<file path="config.mk">
export PLATFORM = ihp-sg13g2
export DESIGN_NAME = rdy_ack_serializer
export DESIGN_NICKNAME = d
export VERILOG_FILES = /design/src/rtl/rdy_ack_pkg.sv /design/src/rtl/rdy_ack_serializer.sv
export SDC_FILE = /design/constraint.sdc
export NUM_CORES = 1
export LEC_CHECK = 0
export BUFFER_PORTS_ARGS = -buffer_cell sg13g2_buf_2
export CAP_MARGIN = 20
export CORE_MARGIN = 24
export CORE_UTILIZATION = 40
export DETAILED_ROUTE_END_ITERATION = 8
export PLACE_DENSITY = 0.74
export SLEW_MARGIN = 10
export SYNTH_ARGS = -nofsm -noshare
export SYNTH_HDL_FRONTEND = slang
export SYNTH_SLANG_ARGS = --single-unit
export TNS_END_PERCENT = 10
</file>
<file path="constraint.sdc">
create_clock -name clk -period 0.99 [get_ports clk]
set_input_delay 0.099 -clock clk [delete_from_list [all_inputs] [get_ports clk]]
set_output_delay 0.099 -clock clk [all_outputs]
set_load 0.02 [all_outputs]
</file>
<file path="src/rtl/rdy_ack_pkg.sv">
// Shared types and helpers for the rdy/ack streaming width converters.
package rdy_ack_pkg;

    typedef enum logic {
        IDLE = 1'b0,
        SEND = 1'b1
    } state_t;

    function automatic int unsigned clamp_len(input int unsigned len, input int unsigned max_len);
        return (len > max_len) ? max_len : len;
    endfunction

    function automatic logic hs_fire(input logic rdy, input logic ack);
        return rdy & ack;
    endfunction

endpackage

</file>
<file path="src/rtl/rdy_ack_serializer.sv">
// Wide-to-narrow rdy/ack serializer: one wide word in, len+1 narrow beats out, o_last on the final beat.
// Define RDY_ACK_SER_MSB_FIRST_EN to emit the highest-index beat first instead of beat 0.
module rdy_ack_serializer
    import rdy_ack_pkg::*;
#(
    parameter int NB    = 4,
    parameter int BW_M1 = 7,
    parameter int CW_M1 = 1
) (
    input  logic                        clk,
    input  logic                        rst,
    input  logic                        i_rdy,
    output logic                        i_ack,
    input  logic [NB*(BW_M1+1)-1:0]     i_data,
    input  logic [CW_M1:0]              i_len,
    output logic                        o_rdy,
    input  logic                        o_ack,
    output logic [BW_M1:0]              o_data,
    output logic                        o_last,
    output logic                        busy
);

    localparam int BW = BW_M1 + 1;
    localparam int DW = NB * BW;
    localparam int CW = CW_M1 + 1;

    state_t          state_q, state_d;
    logic [DW-1:0]   shift_q, shift_d;
    logic [CW_M1:0]  cnt_q, cnt_d;
    logic [CW_M1:0]  len_clamped;
    logic [DW-1:0]   load_word;
    logic            word_fire;
    logic            beat_fire;

    assign len_clamped = CW'(clamp_len(32'(i_len), NB - 1));

    assign o_rdy  = (state_q == SEND);
    assign busy   = (state_q == SEND);
    assign o_last = (state_q == SEND) && (cnt_q == '0);

`ifdef RDY_ACK_SER_MSB_FIRST_EN
    // Pre-align so beat len sits in the top slot; unused high beats fall off the end.
    assign load_word = i_data << ((NB - 1 - 32'(len_clamped)) * BW);
    assign o_data    = shift_q[DW-1 -: BW];
`else
    assign load_word = i_data;
    assign o_data    = shift_q[BW-1:0];
`endif

    assign beat_fire = hs_fire(o_rdy, o_ack);
    assign i_ack     = !rst && ((state_q == IDLE) || (beat_fire && o_last));
    assign word_fire = hs_fire(i_rdy, i_ack);

    always_comb begin
        state_d = state_q;
        shift_d = shift_q;
        cnt_d   = cnt_q;
        if (beat_fire && !o_last) begin
`ifdef RDY_ACK_SER_MSB_FIRST_EN
            shift_d = shift_q << BW;
`else
            shift_d = shift_q >> BW;
`endif
            cnt_d = cnt_q - 1'b1;
        end else if (beat_fire) begin
            state_d = IDLE;
        end
        // A new word may land in the same cycle the last beat leaves, giving no bubble.
        if (word_fire) begin
            state_d = SEND;
            shift_d = load_word;
            cnt_d   = len_clamped;
        end
    end

    always_ff @(posedge clk) begin
        if (rst) begin
            state_q <= IDLE;
            shift_q <= '0;
            cnt_q   <= '0;
        end else begin
            state_q <= state_d;
            shift_q <= shift_d;
            cnt_q   <= cnt_d;
        end
    end

endmodule
</file>
## Word-level counts from Yosys, hierarchy flattened

Index checks and enable logic that the tools add are counted.

- Register bits: 35
- Latch bits: 0
- RAM bits: 0
- Bits in read-only memories: 0
- Input bits: 38
- Output and inout bits: 12
- Logic and storage cells: 26
- Memories kept: 0

- Add/subtract/negate cells: 1
- Multipliers: 0
- Divide/modulo/power cells: 0
- Magnitude comparators: 0
- Eq/ne operators: 1
- Shift-type cells: 0
- Muxes and demuxes: 7
- Bitwise operators: 3
- Reduce and logical (&&, ||, !) cells: 11

Operators by type and width:

| cell | number |
|---|---|
| $mux 32 | 2 |
| $logic_and 1x1->1 | 4 |
| $mux 2 | 2 |
| $reduce_bool 2->1 | 2 |
| $mux 1 | 3 |
| $and 1x1->1 | 2 |
| $logic_not 1->1 | 2 |
| $logic_not 2->1 | 1 |
| $ne 2x2->1 const B | 1 |
| $reduce_and 2->1 | 1 |
| $sub 2x1->2 const B | 1 |
| $logic_or 1x1->1 | 1 |
| $not 1->1 | 1 |

## Logic depth before layout (Yosys ltp)

Gate-level depths: netlist of the first run.

- Word-level depth: 8
- Mapped depth: 6
- Depth with buffers taken out: 4

## Least setup slack after synthesis of the first run

No wires, ideal clock.

- Kind: register to register
- Start point: reg state_q (netlist: busy)
- End point: reg shift_q[2]
- Setup time: 138 ps
- Arrival time: 896 ps
- Required time: 852 ps
- Path slack: -44 ps
- Cell stages (with the launch flop): 6
- Path buffers: 1
- Clock period less this slack: 1034 ps
- Path through: dfrbpq_1 > inv_2 > nor3_2 > buf_1 > a21oi_1 > a221oi_1

- Word-level cells in the longest chain between the ends: 6
- Elaborated cells on any way between the ends: 11
- Classes of those cells: mux: 1; bitwise: 3; reduce/logical: 7

Ends and longest elaborated chain:

| element | line | RTL |
|---|---|---|
| start: declaration | rdy_ack_serializer.sv:27 | `state_t state_q, state_d;` |
| start signal: assignment | rdy_ack_serializer.sv:82 | `state_q <= state_d;` |
| $and 1x1->1 or $logic_and 1x1->1 (tied branches) | rdy_ack_pkg.sv:14, rdy_ack_serializer.sv:39 |  |
| $logic_and 1x1->1 | rdy_ack_serializer.sv:51 | `assign i_ack = !rst && ((state_q == IDLE) \|\| (beat_fire && o_last));` |
| $logic_or 1x1->1 | rdy_ack_serializer.sv:51 |  |
| $logic_and 1x1->1 | rdy_ack_serializer.sv:51 |  |
| $and 1x1->1 | rdy_ack_pkg.sv:14 | `return rdy & ack;` |
| $mux 32 or $reduce_bool 2->1 (tied branches) | -- |  |
| end signal: assignment | rdy_ack_serializer.sv:83 | `shift_q <= shift_d;` |
| end: declaration | rdy_ack_serializer.sv:28 | `logic [DW-1:0] shift_q, shift_d;` |

Parallel ways exist; a longest one is shown, timed or not.
A chain may end at the register's enable or synchronous reset.

## Worst setup path after layout of the first run

- Start point: reg state_q (netlist: busy)
- End point: reg shift_q[8]

The elaborated chain is that of the path after synthesis.

==> results of run 1 <==
## metal layers
layer / vias up / track usage (%)
Metal1: 955 / -
Metal4: 0 / 0
Metal5: - / 0
Metal3: 21 / 8.62
Metal2: 790 / 12.8
## registers in the layout (all words and copies together) (netlist names)
| register | flops |
|---|---|
| busy | 1 |
| cnt_q | 2 |
| shift_q | 32 |
## worst max-delay path by stage
stage	start	to	slack, ns	depth (start not counted)
floorplan	busy$_SDFFE_PP0P_	shift_q[13]$_SDFFE_PP0P_	-0.02	5
global placement	cnt_q[1]$_SDFFE_PP0P_	shift_q[23]$_SDFFE_PP0P_	-0.01	6
detailed placement	cnt_q[1]$_SDFFE_PP0P_	shift_q[13]$_SDFFE_PP0P_	-0.09	6
CTS	cnt_q[0]$_SDFFE_PP0P_	shift_q[15]$_SDFFE_PP0P_	-0.03	6
global route	busy$_SDFFE_PP0P_	shift_q[3]$_SDFFE_PP0P_	-0.15	7
finish	busy$_SDFFE_PP0P_	shift_q[8]$_SDFFE_PP0P_	-0.08	7
## cell usage in the layout, fill, tap and decap left out, drive strengths merged
cell type,n
a21o,8
a21oi,28
a221oi,24
buf,107
dfrbpq,35
inv,33
mux2,1
nand2,34
nand2b,1
nand3,3
nand3b,1
nor2,5
nor2b,1
nor3,9
nor4,1
o21ai,3
or2,2
tiehi,35
xor2,1
## kinds of logic (layout without fill, tap and decap cells)
family / count (synthesis) / in the layout / share of synthesized area (%)
AO/OA/AOI/OAI: 63 / 63 / 22.1
AND/OR/NAND/NOR: 57 / 57 / 13.9
buffers and inverters: 52 / 140 / 11.0
flip-flops: 35 / 35 / 51.8
other: 1 / 35 / 0.219
XOR/XNOR: 1 / 1 / 0.439
multiplexers: 1 / 1 / 0.549
## worst max-delay path, delay by kind of cell, from the launching register on
| kind | cells | cell delay, ns |
|---|---|---|
| AO/OA/AOI/OAI | 2 | 0.24 |
| buffers and inverters | 4 | 0.34 |
| flip-flops | 1 | 0.24 |
| AND/OR/NAND/NOR | 1 | 0.11 |
## where the power goes
| group | internal (uW) | switching, uW | total [uW] |
|---|---|---|---|
| registers | 2060 | 46.7 | 2100 |
| logic | 259 | 248 | 507 |
| clock network | 348 | 325 | 672 |
## final cells by class
class	instances	area share, %
clock buffer	9	2.81
clock inverter	5	0.585
inverter	28	3.32
multi-input combinational	122	28.0
sequential	35	37.0
tie	35	5.46
timing repair buffer	98	22.8
## stage by stage
| step | utilization (%) | cells | hold slack (ns) | total power (uW) | instance area [um^2] |
|---|---|---|---|---|---|
| after floorplan | - | 244 | 0.214 | 2340 | 3560 |
| after global placement | 51.9 | 305 | 0.282 | 2480 | 4100 |
| after detailed placement | 51.9 | 305 | 0.280 | 2490 | 4100 |
| after CTS | 57.2 | 326 | 0.0436 | 3260 | 4510 |
| after global routing | 58.9 | 332 | 0.0359 | 3420 | 4650 |
| final | 58.9 | 332 | 0.0539 | 3280 | 4650 |
## repair_timing
item                                    CTS  global route
hold buffers                              0             0
gates cloned                              0             0
pin swaps                                19            13
endpoints found under the setup margin   30            37
setup buffers                             7             6
gates resized for setup                  33            16
==> metrics.yaml, run 1 <==
maxSlewViolCount: 0
netlist_top_cells_count: "dfrbpq_1, nand2_1, a21oi_1"
r2r_slack_ns: -0.08
nNetsFinal: 367
detail_route.wirelength_um: 7490
setup_slack_ns: -0.0762
crit_slowest_cell: "dfrbpq_2"
place_ws_ns: -0.0891
fillers: 441
die_area_um2: 19300
worst_pin_slew_ns: 0.176
antenna_left: 0
maxCapViolCount: 0
h-tree-depth: 3
rows: 23
crit_type: "flip-flop to flip-flop"
synth.avg_cell_area_um2: 15.8
required_ns: 1.06
antenna_found_initial: 0
cts_made_buffers: 9
hold_depth: 3
regArea_um2: 1720
syn_area_um2: 3310
die_x_um: 139
area_growth_pct: 40.5
setup_viol: 23
finalHoldViolCount: 0
r2r_end: "shift_q[8]$_SDFFE_PP0P_"
route.metal4.wl_um: 98
cp_cell_sequence: "nand2b_1 > o21ai_1 > buf_2 > buf_8 > buf_8 > buf_1 > a221oi_1"
wl_per_cell_um: 22.5
p_leak_uw: 0.230
status: "complete, but fails checks"
ys_ff_latch: 35
cts_tree: "done"
die_y_um: 139
gp_congestion: 0.495
fin_crit_sh_pct: 108
relSlewSlack_pct: 93.0
p_per_area_nw_per_um2: 706
ys_top_cells_by_area: "dfrbpq_1, a221oi_1, a21oi_1"
max_freq_mhz: 938
io_buffer_count: 49
cp_max_fo: 8
cp_common_cell: "buf_8"
grt_max_degree: 9
fin_skew_ns: 0.00418
startpoint_type: "flip-flop"
hold_class: "input port to flip-flop"
cp.arrival_ns: 1.14
multiInputGateArea_um2: 1300
io-pin-count: 50
vdd_ir_drop_max_uv: 8570
grt_usage_pct: 5.24
drt_iter0_markers: 65
drv_fanout: 0
top_layer: "Metal4"
grt_pass1_wl_um: 11200
yosysWarnings: 1
cp-end-kind: "flip-flop"
dr_wl_metal3_um: 3320
tns_ns: -1.06
rr_worst_depth: 7
n_antenna_cell: 0
clk_pin_slew_worst_paths_ns: 0.04
vias: 1766
yosysMostFrequentCell: "dfrbpq_1"
drc: 0
hpwlAfterDp_um: 5560
clk_latency_ns: 0.22
min_period_ns: 1.07
synthCells: 210
start_util_pct: 41.9
vias_per_cell: 5.32
globalRoute.totalOverflow: 0
layout-drive-gt1-share_pct: 31.3
wl_metal2_um: 4070
tap-cell-count: 0
synth_top_flop_cell: "dfrbpq_1"
synth_top_area_cell: "dfrbpq_1"
grt_pass1_vias: 1830
violations: "negative setup slack"
drt-pass1-iter-count: 4
synth_cell_types: 24
coreArea_um2: 7890
critPathMaxStageDelay_ns: 0.24
min_to: "shift_q[18]$_SDFFE_PP0P_"
worstHoldStart: "i_data[18]"
numClockSinks: 35
cts-root-buf: "buf_4"
clock_path_buffers: 2
synth_top_area_share_pct: 51.8
synth-seq-area-share_pct: 51.8
r2r-start: "busy$_SDFFE_PP0P_"
rsz0062_at_grt: "true"
Note: power is estimated with default switching activity, not from simulation.
==> inputs of run 2 (changes only) <==
RECOVER_POWER = 100   (was not set)
==> metrics.yaml, run 2 (synthesis results as in run 1) <==
status: "complete, but fails checks"
violations: "negative setup slack"
startpoint_type: "flip-flop"
cts_made_buffers: 9  # unchanged
maxCapViolCount: 0  # unchanged
vias: 1767  # +0.057%
area_growth_pct: 39.6
cts_tree: "done"
die_y_um: 139  # unchanged
fin_skew_ns: 0.00418  # -0.0000000100 ns
setup_viol: 23  # unchanged
nNetsFinal: 367  # unchanged
drv_fanout: 0  # unchanged
finalHoldViolCount: 0  # unchanged
cts-root-buf: "buf_4"
antenna_found_initial: 0  # unchanged
grt_pass1_wl_um: 11200  # unchanged
gp_congestion: 0.495  # unchanged
grt_pass1_vias: 1830  # unchanged
die_x_um: 139  # unchanged
min_to: "shift_q[18]$_SDFFE_PP0P_"
hold_depth: 3  # unchanged
antenna_left: 0  # unchanged
clk_pin_slew_worst_paths_ns: 0.04  # about the same
rr_worst_depth: 7  # unchanged
r2r_end: "shift_q[8]$_SDFFE_PP0P_"
rows: 23  # unchanged
tap-cell-count: 0  # unchanged
layout_common_cells: "buf_2, tiehi, nand2_1"
rsz0062_at_grt: "true"
cp.arrival_ns: 1.14  # about the same
clock_path_buffers: 2  # unchanged
fin_crit_sh_pct: 108  # about the same
utilization_pct: 58.5  # -0.39 points
setup_slack_ns: -0.0760  # +0.000218 ns
dr_wl_metal3_um: 3300  # -0.48%
detail_route.wirelength_um: 7460  # -0.37%
io-pin-count: 50  # unchanged
vias_per_cell: 5.32  # about the same
drt_iter0_markers: 65  # unchanged
grt_max_degree: 9  # unchanged
worst_pin_slew_ns: 0.176  # -0.00000882 ns
crit_type: "flip-flop to flip-flop"
largest_register_ffs: 32  # unchanged
coreArea_um2: 7890  # unchanged
start_util_pct: 41.9  # unchanged
io_buffer_count: 49  # unchanged
p_leak_uw: 0.230  # about the same
hpwlAfterDp_um: 5560  # unchanged
cp_max_fo: 8  # unchanged
clk_latency_ns: 0.22  # about the same
worstHoldStart: "i_data[18]"
p_per_area_nw_per_um2: 708  # +0.30%
power.total_uw: 3270  # -0.37%
mostFrequentLayoutCell: "buf_2"
n_antenna_cell: 0  # unchanged
tns_ns: -1.07  # -0.0127 ns
required_ns: 1.06  # about the same
wl_per_cell_um: 22.5  # -0.37%
vdd_ir_drop_max_uv: 8480  # -1.0%
drc: 0  # unchanged
cp-end-kind: "flip-flop"
hold_class: "input port to flip-flop"
r2r-start: "busy$_SDFFE_PP0P_"
h-tree-depth: 3  # unchanged
numClockSinks: 35  # unchanged
min_period_ns: 1.07  # -0.000219 ns
grt_usage_pct: 5.24  # unchanged
max_freq_mhz: 938  # about the same
wl_metal2_um: 4060  # -0.29%
maxSlewViolCount: 0  # unchanged
route.metal4.wl_um: 98  # unchanged
layout-drive-gt1-share_pct: 28.6  # -2.7 points
relSlewSlack_pct: 93.0  # about the same
regMostFlops: "shift_q"
drt-pass1-iter-count: 4  # unchanged
r2r_slack_ns: -0.08  # about the same
die_area_um2: 19300  # unchanged
globalRoute.totalOverflow: 0  # unchanged
## run 2: cell count changes in the layout (fill, tap and decap cells not counted)
| cell | change |
|---|---|
| buf_1 | +9 |
| buf_2 | -8 |
| buf_8 | -1 |
## run 2: area by class of cell
class,instances,area [um^2]
tie,35,254
fill,448,3270
inverter,28,154
sequential,35,1720
clock inverter,5,27.2
timing repair buffer,98,1030
multi-input combinational,122,1300
clock buffer,9,131
## run 2: power by group
group | switching (uW) | internal [uW]
registers | 45.7 | 2060
logic | 247 | 249
clock network | 325 | 348
total | 617 | 2650
## run 2: timing repair
item	CTS	global route
setup buffers	7	6
hold buffers	0	0
gates resized for setup	33	16
pin swaps	19	13
setup endpoints to repair	30	37
## run 2: worst max-delay path, stage by stage, from the launching register on
cell      delay (ns)
dfrbpq_2        0.24
nand2b_1        0.11
o21ai_1         0.08
buf_2           0.10
buf_8           0.09
buf_8           0.08
buf_1           0.07
a221oi_1        0.16
## run 2: how the worst max path moves through the flow
| stage | end | startpoint | slack (ns) |
|---|---|---|---|
| 6_report | shift_q[8]$_SDFFE_PP0P_ | busy$_SDFFE_PP0P_ | -0.08 |
| 2_1_floorplan | shift_q[13]$_SDFFE_PP0P_ | busy$_SDFFE_PP0P_ | -0.02 |
| 3_5_place_dp | shift_q[13]$_SDFFE_PP0P_ | cnt_q[1]$_SDFFE_PP0P_ | -0.09 |
| 3_3_place_gp | shift_q[23]$_SDFFE_PP0P_ | cnt_q[1]$_SDFFE_PP0P_ | -0.01 |
| 4_1_cts | shift_q[15]$_SDFFE_PP0P_ | cnt_q[0]$_SDFFE_PP0P_ | -0.03 |
| 5_1_grt | shift_q[3]$_SDFFE_PP0P_ | busy$_SDFFE_PP0P_ | -0.15 |
## run 2: routing by layer
layer | vias to the layer above | track usage (%) | part of all wire, %
Metal5 | - | 0 | 0
Metal4 | 0 | 0 | 1.3
Metal3 | 21 | 8.62 | 44
Metal2 | 791 | 12.8 | 54
Metal1 | 955 | - | -
## run 2: stage by stage
stage	std cells	setup slack (ns)	instance area [um^2]	hold slack, ns
2_1_floorplan	244	-0.0154	3560	0.214
3_3_place_gp	305	-0.0131	4100	0.282
3_5_place_dp	305	-0.0891	4100	0.280
4_1_cts	326	-0.0341	4510	0.0436
5_1_grt	332	-0.153	4620	0.0359
6_report	332	-0.0760	4620	0.0539
